==> src/rtl/if_prefetch_buffer.sv <==
// -----------------------------------------------------------------------------
// if_prefetch_buffer
//
// Instruction-fetch prefetch buffer. It issues word-aligned fetch requests to
// an in-order instruction memory and queues the returned words together with
// their PCs in a small FIFO that feeds the IF/ID pipeline register. A
// redirect (taken branch/jump) flushes the FIFO and marks every response
// still in flight as stale, so those responses are dropped when they arrive.
//
// Parameters
//   DEPTH            FIFO entries (power of two, 2..16)
//   MAX_OUTSTANDING  maximum in-flight memory requests (1..DEPTH)
//   RESET_PC         first fetch address after reset
//
// Ports
//   clk            in   sole clock, rising edge
//   rst            in   synchronous active-high reset
//   imem_req_o     out  fetch request valid
//   imem_addr_o    out  fetch address (word aligned)
//   imem_gnt_i     in   request accepted this cycle
//   imem_rvalid_i  in   response data valid (in order)
//   imem_rdata_i   in   instruction word
//   redirect_i     in   flush and refetch from redirect_pc_i
//   redirect_pc_i  in   new fetch PC, bits [1:0] ignored
//   instr_valid_o  out  FIFO head valid
//   instr_ready_i  in   IF/ID accepts the head
//   instr_o        out  head instruction
//   pc_o           out  head PC
//   pc_plus_4_o    out  head PC + 4 (mod 2^32)
// -----------------------------------------------------------------------------
module if_prefetch_buffer #(
  parameter int unsigned DEPTH           = 4,
  parameter int unsigned MAX_OUTSTANDING = 2,
  parameter logic [31:0] RESET_PC        = 32'h0000_0000
) (
  input  logic        clk,
  input  logic        rst,
  output logic        imem_req_o,
  output logic [31:0] imem_addr_o,
  input  logic        imem_gnt_i,
  input  logic        imem_rvalid_i,
  input  logic [31:0] imem_rdata_i,
  input  logic        redirect_i,
  input  logic [31:0] redirect_pc_i,
  output logic        instr_valid_o,
  input  logic        instr_ready_i,
  output logic [31:0] instr_o,
  output logic [31:0] pc_o,
  output logic [31:0] pc_plus_4_o
);

  localparam int unsigned PW = (DEPTH > 1) ? $clog2(DEPTH) : 1;
  // Two extra bits so that sums such as count+pending never overflow.
  localparam int unsigned CW = $clog2(DEPTH) + 2;

  typedef logic [PW-1:0] ptr_t;
  typedef logic [CW-1:0] cnt_t;

  // FIFO storage
  logic [31:0] r_mem_instr [DEPTH];
  logic [31:0] r_mem_pc    [DEPTH];
  ptr_t        r_wr_ptr;
  ptr_t        r_rd_ptr;

  // Bookkeeping state
  cnt_t        r_count;
  cnt_t        r_pending;
  cnt_t        r_discard;
  logic [31:0] r_fetch_pc;
  logic [31:0] r_resp_pc;

  // Decoded per-cycle events
  logic        w_head_valid;
  logic        w_req;
  logic        w_grant;
  logic        w_rv_ok;
  logic        w_drop;
  logic        w_push;
  logic        w_valid;
  logic        w_pop;
  logic [31:0] w_redirect_pc;
  logic        w_unused_pc_lsb;

  // Event decode: request gating, response classification, pop handshake.
  always_comb begin
    w_head_valid    = (r_count != '0);
    w_redirect_pc   = {redirect_pc_i[31:2], 2'b00};
    w_unused_pc_lsb = ^redirect_pc_i[1:0];
    // Room is reserved for every kept in-flight response, so the FIFO can
    // never overflow; stale responses are bounded by MAX_OUTSTANDING only.
    w_req   = ~rst & ~redirect_i
            & ((r_count + r_pending) < cnt_t'(DEPTH))
            & ((r_pending + r_discard) < cnt_t'(MAX_OUTSTANDING));
    w_grant = w_req & imem_gnt_i;
    // A response with nothing in flight is a protocol error and is ignored.
    w_rv_ok = imem_rvalid_i & ((r_pending + r_discard) != '0);
    w_drop  = w_rv_ok & (r_discard != '0);
    w_push  = w_rv_ok & (r_discard == '0);
    w_valid = w_head_valid & ~redirect_i & ~rst;
    w_pop   = w_valid & instr_ready_i;
  end

  // Control state: PCs, counters and FIFO pointers; redirect wins over all.
  always_ff @(posedge clk) begin
    if (rst) begin
      r_fetch_pc <= RESET_PC;
      r_resp_pc  <= RESET_PC;
      r_count    <= '0;
      r_pending  <= '0;
      r_discard  <= '0;
      r_wr_ptr   <= '0;
      r_rd_ptr   <= '0;
    end else if (redirect_i) begin
      r_fetch_pc <= w_redirect_pc;
      r_resp_pc  <= w_redirect_pc;
      r_count    <= '0;
      r_wr_ptr   <= '0;
      r_rd_ptr   <= '0;
      // Everything still in flight becomes stale, minus a response landing now.
      r_discard  <= r_pending + r_discard - cnt_t'(w_rv_ok);
      r_pending  <= '0;
    end else begin
      if (w_grant) begin
        r_fetch_pc <= r_fetch_pc + 32'd4;
      end
      if (w_push) begin
        r_resp_pc <= r_resp_pc + 32'd4;
        r_wr_ptr  <= r_wr_ptr + ptr_t'(1);
      end
      if (w_pop) begin
        r_rd_ptr <= r_rd_ptr + ptr_t'(1);
      end
      r_pending <= r_pending + cnt_t'(w_grant) - cnt_t'(w_push);
      r_discard <= r_discard - cnt_t'(w_drop);
      r_count   <= r_count + cnt_t'(w_push) - cnt_t'(w_pop);
    end
  end

  // FIFO data write; contents need no reset because count gates the head.
  always_ff @(posedge clk) begin
    if (!rst && !redirect_i && w_push) begin
      r_mem_instr[r_wr_ptr] <= imem_rdata_i;
      r_mem_pc[r_wr_ptr]    <= r_resp_pc;
    end
  end

  // Output drive; the head fields read as zero while the FIFO is empty.
  always_comb begin
    imem_req_o    = w_req;
    imem_addr_o   = r_fetch_pc;
    instr_valid_o = w_valid;
    if (w_head_valid) begin
      instr_o     = r_mem_instr[r_rd_ptr];
      pc_o        = r_mem_pc[r_rd_ptr];
      pc_plus_4_o = r_mem_pc[r_rd_ptr] + 32'd4;
    end else begin
      instr_o     = 32'h0000_0000;
      pc_o        = 32'h0000_0000;
      pc_plus_4_o = 32'h0000_0000;
    end
  end

endmodule

==> config.mk <==
export PLATFORM = asap7
export DESIGN_NAME = if_prefetch_buffer
export DESIGN_NICKNAME = d
export VERILOG_FILES = /design/src/rtl/if_prefetch_buffer.sv
export SDC_FILE = /design/constraint.sdc
export NUM_CORES = 1
export LEC_CHECK = 0
export CORE_MARGIN = 0.5
export CORE_UTILIZATION = 55
export CORNER = TC
export DETAILED_ROUTE_END_ITERATION = 8
export DONT_BUFFER_PORTS = 1
export GPL_TIMING_DRIVEN = 1
export HOLD_SLACK_MARGIN = 12.0
export PLACE_DENSITY = 0.72
export SKIP_LAST_GASP = 1
export SYNTH_ARGS = -nofsm -noshare
export SYNTH_HDL_FRONTEND = slang
export SYNTH_SLANG_ARGS = --single-unit
==> constraint.sdc <==
# times in ps, capacitances in fF
create_clock -name clk -period 960 [get_ports clk]
set_input_delay 144 -clock clk [delete_from_list [all_inputs] [get_ports clk]]
set_output_delay 144 -clock clk [all_outputs]
set_load 5 [all_outputs]
==> out/results.tsv, run 1 <==
metric	value	unit
period_share	79.7	%
r2r-start	r_pending[0]	
drt_wl_total	5200	um
critPathKind	flip-flop to primary output	
fp.dieH	22.4	um
drtPass1Iterations	4	
multi_input_area	136	sq um
ios	200	
netlist-cell-type-count	39	
fin_tns_setup	0	ps
synthCells	2030	
power.density	5620	nW/um^2
yosysWarnings	1	
postCtsSetupRepairBufs	0	
grt-ovfl-total	0	
yosysSeqAreaShare	37.7	%
numClockSinks	326	
dpl_cell_area	246	sq um
clkTransAtPathRegs	17	ps
io_buffers	0	
crit_arrival	621	ps
cts_made_buffers	19	
cts_max_level	1	
grt_usage	12.2	%
grt_max_degree	95	
core_area	455	sq um
synthesis.area	252	sq um
hold_class	primary input to flip-flop	
final_area	254	sq um
avgRoutedWirePerCell	2.50	um
dr_total_vias	16708	
ant_nets	0	
grt_pass1_wl	8020	um
worstReg2RegEnd	r_pending[2]	
cp-start-kind	flip-flop	
cts-root-buf	BUFx8	
finalHoldViolCount	0	
nets	1978	
n_fill_cell	2368	
regArea	95.1	sq um
crit_required	816	ps
synth.avg_cell_area	0.124	sq um
vdd_drop_max	3.10	mV
grt_pass1_vias	15251	
clock_path_buffers	3	
min_period	765	ps
antenna_cells	0	
cap_violations	0	
synthArstFlopShare	0	%
grt_setup_unrepaired	false	
clk_latency	92	ps
synthFlopType	DFFHQNx1	
critPathMaxFanout	59	
viasPerCell	8.05	
gp_congestion	0.558	
drc_errors	0	
drive_gt1_share	33.3	%
outcome	finished clean	
start_util	55.4	%
hold_end	imem_addr_o[26]	
dieArea	502	sq um
slew_headroom	22.9	%
syn2layout_area_growth	0.752	%
ctsHoldBuffers	0	
tightest_slew	247	ps
crit_path_end_kind	primary output	
dp_hpwl	3380	um
rrSetupSlack	347	ps
ys_ff_latch	326	
hold_path.startpoint	rst	
drt_iter0_markers	415	
setup_violations	0	
hold_path_depth	1	
die_w	22.4	um
post_cts_resize_count	0	
cellLeakagePower	0.242	uW
clock.fmax	1310	MHz
fin_worst_skew	9.99	ps
r2r_cells	14	
rows	79	
tritoncts	built	
drv_slew	0	
-- report_power, final --
part	leakage, uW	switching [uW]	total, uW	internal, uW
clock	0.0116	145	300	155
combinational	0.159	252	503	251
sequential	0.0721	72.4	622	549
-- layout make-up --
class,count,share of cell area (%)
clock buffer,29,2.78
clock inverter,5,0.310
inverter,183,3.16
multi-input combinational,1353,53.7
sequential,326,37.5
tap,158,1.82
tie,6,0.103
timing repair buffer,15,0.632
-- metal layers --
metal  track usage (%)  share of wire [%]  routed length [um]  vias to the layer above
M1                   -                  -                   -                     6507
M2                28.8                 39                2020                     9173
M3                24.5                 47                2460                      895
M4                3.87                 11                 550                      133
M5                2.42                3.1                 162                        0
M6                   0                  0                   0                        0
M7                   0                  0                   0                        -
-- cells in the mapped netlist, types with 6 or more instances --
cell      count  area share (%)
DFFHQNx1    326              38
OR2x2        52             1.8
OAI21x1      32             1.5
BUFx2       160             4.6
NAND2x1     177             6.1
OR4x1        18            0.73
OA21x2      113             4.6
AO22x1        7            0.36
XOR2x2        9            0.57
AND2x2      240             8.3
AOI21x1     110             5.1
XNOR2x2      31             2.0
AO32x1       22             1.0
AO21x1      164             5.7
AO221x1       6            0.35
INVx1       183             3.2
NOR3x1        6            0.38
OA211x2     123             5.7
NOR2x1       92             3.2
NAND3x1       8            0.51
AND3x1       47             1.6
OR5x1        10            0.46
AND4x1       10            0.41
OR3x1        45             1.6
-- registers in the layout, summed over array words and instances, names as in the netlist, named ones only --
signal	flops
r_mem_pc	120
r_resp_pc	30
r_mem_instr	128
r_count	4
r_pending	4
r_wr_ptr	2
r_discard	4
r_rd_ptr	2
imem_addr_o	30
-- through the flow --
stage	worst slack, ps	util, %	total power [uW]	cells	hold WS, ps
floorplan	418	-	1100	2035	50.7
finish	195	55.8	1430	2075	50.8
global placement	293	54.1	1130	2041	51.8
global route	172	55.8	1470	2075	46.2
detailed placement	291	54.1	1140	2041	52.6
CTS	189	55.8	1430	2075	50.4
-- how the worst max path moves through the flow --
stage / from / end / slack, ps / cells past startpoint
after global placement: flip-flop / pc_plus_4_o[24] / 293 / 8
after floorplan: flip-flop / pc_plus_4_o[24] / 418 / 10
after detailed placement: flip-flop / pc_plus_4_o[24] / 291 / 8
final: flip-flop / pc_plus_4_o[17] / 195 / 8
after global routing: flip-flop / pc_plus_4_o[17] / 172 / 8
after CTS: flip-flop / pc_plus_4_o[24] / 189 / 8
-- critical path: stages (launching register included) --
cell,delay (ps)
DFFHQNx3,142
BUFx3,91
NAND2x1,24
OA211x2,32
OA222x2,39
AND3x1,55
AND3x1,55
AO21x1,26
AND3x1,44
-- layout by cell type (no fill, tap or decap), types with 5 or more instances in the layout --
cell      count
TIELOx1       6
NOR3x1        6
AO22x1        7
OAI21x1      32
AND2x2      240
OA222x2       5
OR5x1        10
OA21x2      113
OA211x2     123
AO21x1      163
DFFHQNx1    324
AO211x2       5
OR4x1        18
NAND2x1     177
OR2x2        52
OR3x1        45
AND3x1       47
XOR2x2        9
AOI21x1     110
NOR2x1       92
AO221x1       6
BUFx16f      16
INVx1       182
XNOR2x2      31
BUFx6f        5
AND4x1       10
BUFx3        10
AO32x1       22
NAND3x1       8
-- cell families (layout without fill, tap and decap cells) --
| logic type | count (synthesis) | count (layout) | synth area share, % |
|---|---|---|---|
| AO/OA/AOI/OAI | 598 | 598 | 25.8 |
| XOR/XNOR | 40 | 40 | 2.55 |
| adder cells (fa/ha/maj) | 5 | 5 | 0.376 |
| buffers and inverters | 350 | 232 | 8.12 |
| flip-flops | 326 | 326 | 37.7 |
| other | 1 | 6 | 0.0174 |
| AND/OR/NAND/NOR | 710 | 710 | 25.4 |
Note: power is estimated with default switching activity, not from simulation.
==> inputs of run 2 (changes only) <==
==> constraint.sdc (replaced) <==
# times in ps, capacitances in fF
create_clock -name clk -period 723 [get_ports clk]
set_input_delay 108.45 -clock clk [delete_from_list [all_inputs] [get_ports clk]]
set_output_delay 108.45 -clock clk [all_outputs]
set_load 5 [all_outputs]
==> run 2 against run 1 <==
  * Design area grew 0.12%
  * Sequential power is 33% higher
  * Sequential share of layout area barely moved
  * Die area did not move
  * Clock skew fell by 1.6 ps
  * Non-clock buffer count rose by 9
  * Highest routed layer unchanged
==> out/results.tsv, run 2 (synthesis gave the netlist of run 1 again) <==
metric	value	unit
outcome	finished clean	
postCtsSetupRepairBufs	0	
cts_max_level	1	
dr_total_vias	16826	
clock_path_buffers	3	
final_common_cell	DFFHQNx1	
tightest_slew	200	ps
antenna_cells	0	
cellLeakagePower	0.244	uW
post_cts_resize_count	0	
grt-ovfl-total	0	
crit_arrival	562	ps
critPathKind	flip-flop to primary output	
die_w	22.4	um
dp_hpwl	3440	um
fin_cells	2080	
cts-root-buf	BUFx8	
grt_pass1_vias	14960	
finalHoldViolCount	0	
clk_latency	89	ps
clkTransAtPathRegs	18	ps
drt_wl_total	5210	um
io_buffers	0	
cp_num_buf_inv	2	
critPathMaxStageDelay	117	ps
grt_usage	12.2	%
crit_path_end_kind	primary output	
p_total	1880	uW
drive_gt1_share	33.5	%
setup_violations	0	
final_area	254	sq um
hold_path.startpoint	rst	
vdd_drop_max	3.47	mV
fp.dieH	22.4	um
cap_violations	0	
rows	79	
hold_class	primary input to flip-flop	
clkPwrFrac	20.4	%
r2r-start	r_pending[1]	
critical-path-top-delay-family	simple AND/OR/NAND/NOR gates	
min_period	671	ps
dpl_cell_area	247	sq um
multi_input_area	136	sq um
n_fill_cell	2329	
seqPwrFrac	43.9	%
drt_iter0_markers	432	
gp_congestion	0.560	
switching_power	616	uW
grt_setup_unrepaired	false	
largest_reg_flops	128	
ant_nets	0	
layout_common_cells	324 x DFFHQNx1, 240 x AND2x2, 182 x INVx1	
viasPerCell	8.09	
grt_max_degree	95	
avgRoutedWirePerCell	2.50	um
fin_tns_setup	0	ps
dp.cells	2050	
regArea	95.1	sq um
drc_errors	0	
reg_top3	r_mem_instr x128, r_mem_pc x120	
clock.fmax	1490	MHz
power.combinational.fraction	35.7	%
dieArea	502	sq um
slowest_stage	DFFHQNx3	
numClockSinks	326	
start_util	55.4	%
fin_worst_skew	8.38	ps
cp-start-kind	flip-flop	
core_area	455	sq um
drtPass1Iterations	4	
p_int	1260	uW
swShare	32.7	%
crit_required	615	ps
period_share	92.8	%
path_cells	BUFx3 -> BUFx3 -> NAND2x1 -> OA211x2 -> OA222x2 -> AND3x1 -> AND4x1 -> AO21x1 -> AND3x1	
tritoncts	built	
grt_pass1_wl	8010	um
nets	1986	
ctsHoldBuffers	0	
critPathMaxFanout	39	
syn2layout_area_growth	0.874	%
top_register	r_mem_instr	
slew_headroom	37.6	%
cts_made_buffers	18	
drv_slew	0	
ios	200	
power.density	7400	nW/um^2
==> run 2: changes by cell type in the layout (fill, tap and decap cells not counted) <==
cell,previous run,this run
CKINVDCx12,1,0
BUFx2,4,3
BUFx10,1,3
INVx6,1,0
INVx8,1,0
BUFx3,10,17
==> run 2: layout make-up <==
cell class                 instances  area share, %
clock buffer                      28           2.75
multi-input combinational       1353           53.7
clock inverter                     2         0.0574
sequential                       326           37.4
tie                                6          0.103
timing repair buffer              24           1.03
inverter                         183           3.16
tap                              158           1.81
==> run 2: power groups by stage <==
stage               clock, uW  sequential (uW)  combinational, uW
finish                    383              826                672
global route              400              831                703
CTS                       385              827                672
detailed placement          0              846                670
global placement            0              844                664
floorplan                   0              825                640
==> run 2: per-layer routing <==
metal / vias to the layer above / wire length (um) / track usage (%)
M1: 6520 / - / -
M2: 9154 / 2000 / 29.0
M3: 995 / 2470 / 24.3
M4: 157 / 593 / 4.36
M5: 0 / 144 / 2.19
M6: 0 / 0 / 0
M7: - / 0 / 0
==> run 2: path summary, 6_finish.rpt <==
path	cells past startpoint	slack [ps]	to
worst max-delay path	9	52	pc_plus_4_o[24]
worst min-delay path	1	22	r_resp_pc[27]
worst max register to register	8	140	r_mem_instr[3][25]
worst min register to register	1	52	r_mem_pc[2][25]
==> run 2: stage by stage <==
| step | utilization [%] | hold slack [ps] | setup slack [ps] |
|---|---|---|---|
| 5_1_grt | 55.8 | 13.0 | 32.5 |
| 6_report | 55.8 | 21.8 | 52.4 |
| 4_1_cts | 55.8 | 18.9 | 51.8 |
| 3_5_place_dp | 54.3 | 52.5 | 148 |
| 3_3_place_gp | 54.3 | 51.9 | 152 |
| 2_1_floorplan | - | 50.7 | 198 |
==> inputs of run 3 (changes only) <==
==> constraint.sdc (replaced) <==
# times in ps, capacitances in fF
create_clock -name clk -period 730 [get_ports clk]
set_input_delay 109.5 -clock clk [delete_from_list [all_inputs] [get_ports clk]]
set_output_delay 109.5 -clock clk [all_outputs]
set_load 5 [all_outputs]
==> run 3 against run 2 <==
  * Highest routed layer unchanged
  * Sequential cell count unchanged
  * Critical path type unchanged
  * Count of clock-buffer cells in the layout up 2
  * Global-route usage down 0.22 points
  * Sequential power down 1%
  * Combinational power down 1%
==> out/results.tsv, run 3 (synthesis gave the netlist of run 1 again) <==
metric	value	unit
drtPass1Iterations	4	
viasPerCell	7.94	
fin_worst_skew	13.6	ps
core_area	455	sq um
switching_power	620	uW
path_cells	BUFx3 -> AND2x2 -> AO211x2 -> AOI22x1 -> AND3x1 -> AND4x1 -> AO21x1 -> AND3x1	
postCtsSetupRepairBufs	0	
crit_path_frequent_cell	AND3x1	
drv_slew	0	
setup_violations	0	
ios	200	
start_util	55.4	%
seqPwrFrac	43.1	%
drt_iter0_markers	444	
power.combinational.fraction	35.0	%
clock.fmax	1490	MHz
largest_reg_flops	128	
syn2layout_area_growth	1.34	%
swShare	32.7	%
dr_total_vias	16540	
fin_tns_setup	0	ps
crit_required	621	ps
avgRoutedWirePerCell	2.47	um
final_common_cell	DFFHQNx1	
grt_max_degree	99	
fp.dieH	22.4	um
critPathKind	flip-flop to primary output	
gp_congestion	0.558	
vdd_drop_max	3.87	mV
outcome	finished clean	
slowest_stage	DFFHQNx3	
antenna_cells	0	
cap_violations	0	
drt_wl_total	5140	um
rows	79	
hold_class	primary input to flip-flop	
dp_hpwl	3410	um
grt_usage	12.0	%
tightest_slew	287	ps
hold_ws	14.1	ps
p_int	1280	uW
post_cts_resize_count	0	
power.density	7430	nW/um^2
grt_pass1_vias	14838	
numClockSinks	326	
layout_common_cells	324 x DFFHQNx1, 240 x AND2x2, 182 x INVx1	
tritoncts	built	
cellLeakagePower	0.245	uW
grt-ovfl-total	0	
top_register	r_mem_instr	
grt_setup_unrepaired	false	
crit_arrival	564	ps
io_buffers	0	
clk_latency	93	ps
dieArea	502	sq um
cts_made_buffers	19	
cts-root-buf	BUFx8	
reg_top3	r_mem_instr x128, r_mem_pc x120	
cts_max_level	1	
clkTransAtPathRegs	20	ps
slew_headroom	10.2	%
cp_num_buf_inv	1	
critPathMaxFanout	31	
ant_nets	0	
cp-start-kind	flip-flop	
period_share	92.2	%
critical-path-top-delay-family	simple AND/OR/NAND/NOR gates	
ctsHoldBuffers	0	
nets	1985	
crit_path_end_kind	primary output	
finalHoldViolCount	0	
drive_gt1_share	33.5	%
grt_pass1_wl	7880	um
drc_errors	0	
critPathMaxStageDelay	111	ps
min_period	673	ps
clkPwrFrac	21.9	%
clock_path_buffers	3	
die_w	22.4	um
## run 3: area by class of cell
type / instances / area (sq um)
fillers: 2372 / 200
multi-input cells: 1353 / 136
flip-flops and latches: 326 / 95.1
inverters: 183 / 8.02
clock buffers: 30 / 7.61
well taps: 158 / 4.61
repair buffers: 22 / 2.39
clock inverters: 4 / 0.919
tie cells: 6 / 0.262
## run 3: routing by layer
layer,share of wire [%],up-vias,global-route usage [%],wire length (um)
M5,2.8,0,2.10,144
M2,39,9002,28.9,1990
M1,-,6521,-,-
M6,0,0,0,0
M7,0,-,0,0
M3,48,878,24.0,2450
M4,11,139,3.74,555
## run 3: worst reg2reg max path: cells and delay by family, from the launching register on
kind / cells / stage delay, ps
AND/OR/NAND/NOR: 3 / 230
adder cells (fa/ha/maj): 1 / 114
buffers and inverters: 2 / 87
AO/OA/AOI/OAI: 2 / 82
flip-flops: 1 / 71
## run 3: power groups by stage
stage	combinational, uW	sequential (uW)	clock [uW]
2_1_floorplan	634	818	0
3_3_place_gp	657	836	0
3_5_place_dp	665	838	0
4_1_cts	667	819	418
5_1_grt	695	824	432
6_report	664	818	414
## run 3: through the flow
step	util, %	std cells	setup WS (ps)	cell area, sq um	power, uW
2_1_floorplan	-	2035	205	252	1450
3_3_place_gp	54.2	2048	160	247	1490
6_report	56.1	2082	56.6	255	1900
5_1_grt	56.1	2082	38.6	255	1950
4_1_cts	56.1	2082	61.5	255	1900
3_5_place_dp	54.2	2048	158	247	1500
## run 3: final timing paths
path	startpoint	endpoint	slack, ps	depth (start not counted)
setup / recovery	flip-flop	pc_plus_4_o[24]	57	8
hold / removal	rst	imem_addr_o[27]	14	1
setup reg to reg	r_pending[1]	r_mem_pc[1][22]	132	8
hold reg to reg	r_mem_pc[2][25]	r_mem_pc[2][25]	52	1
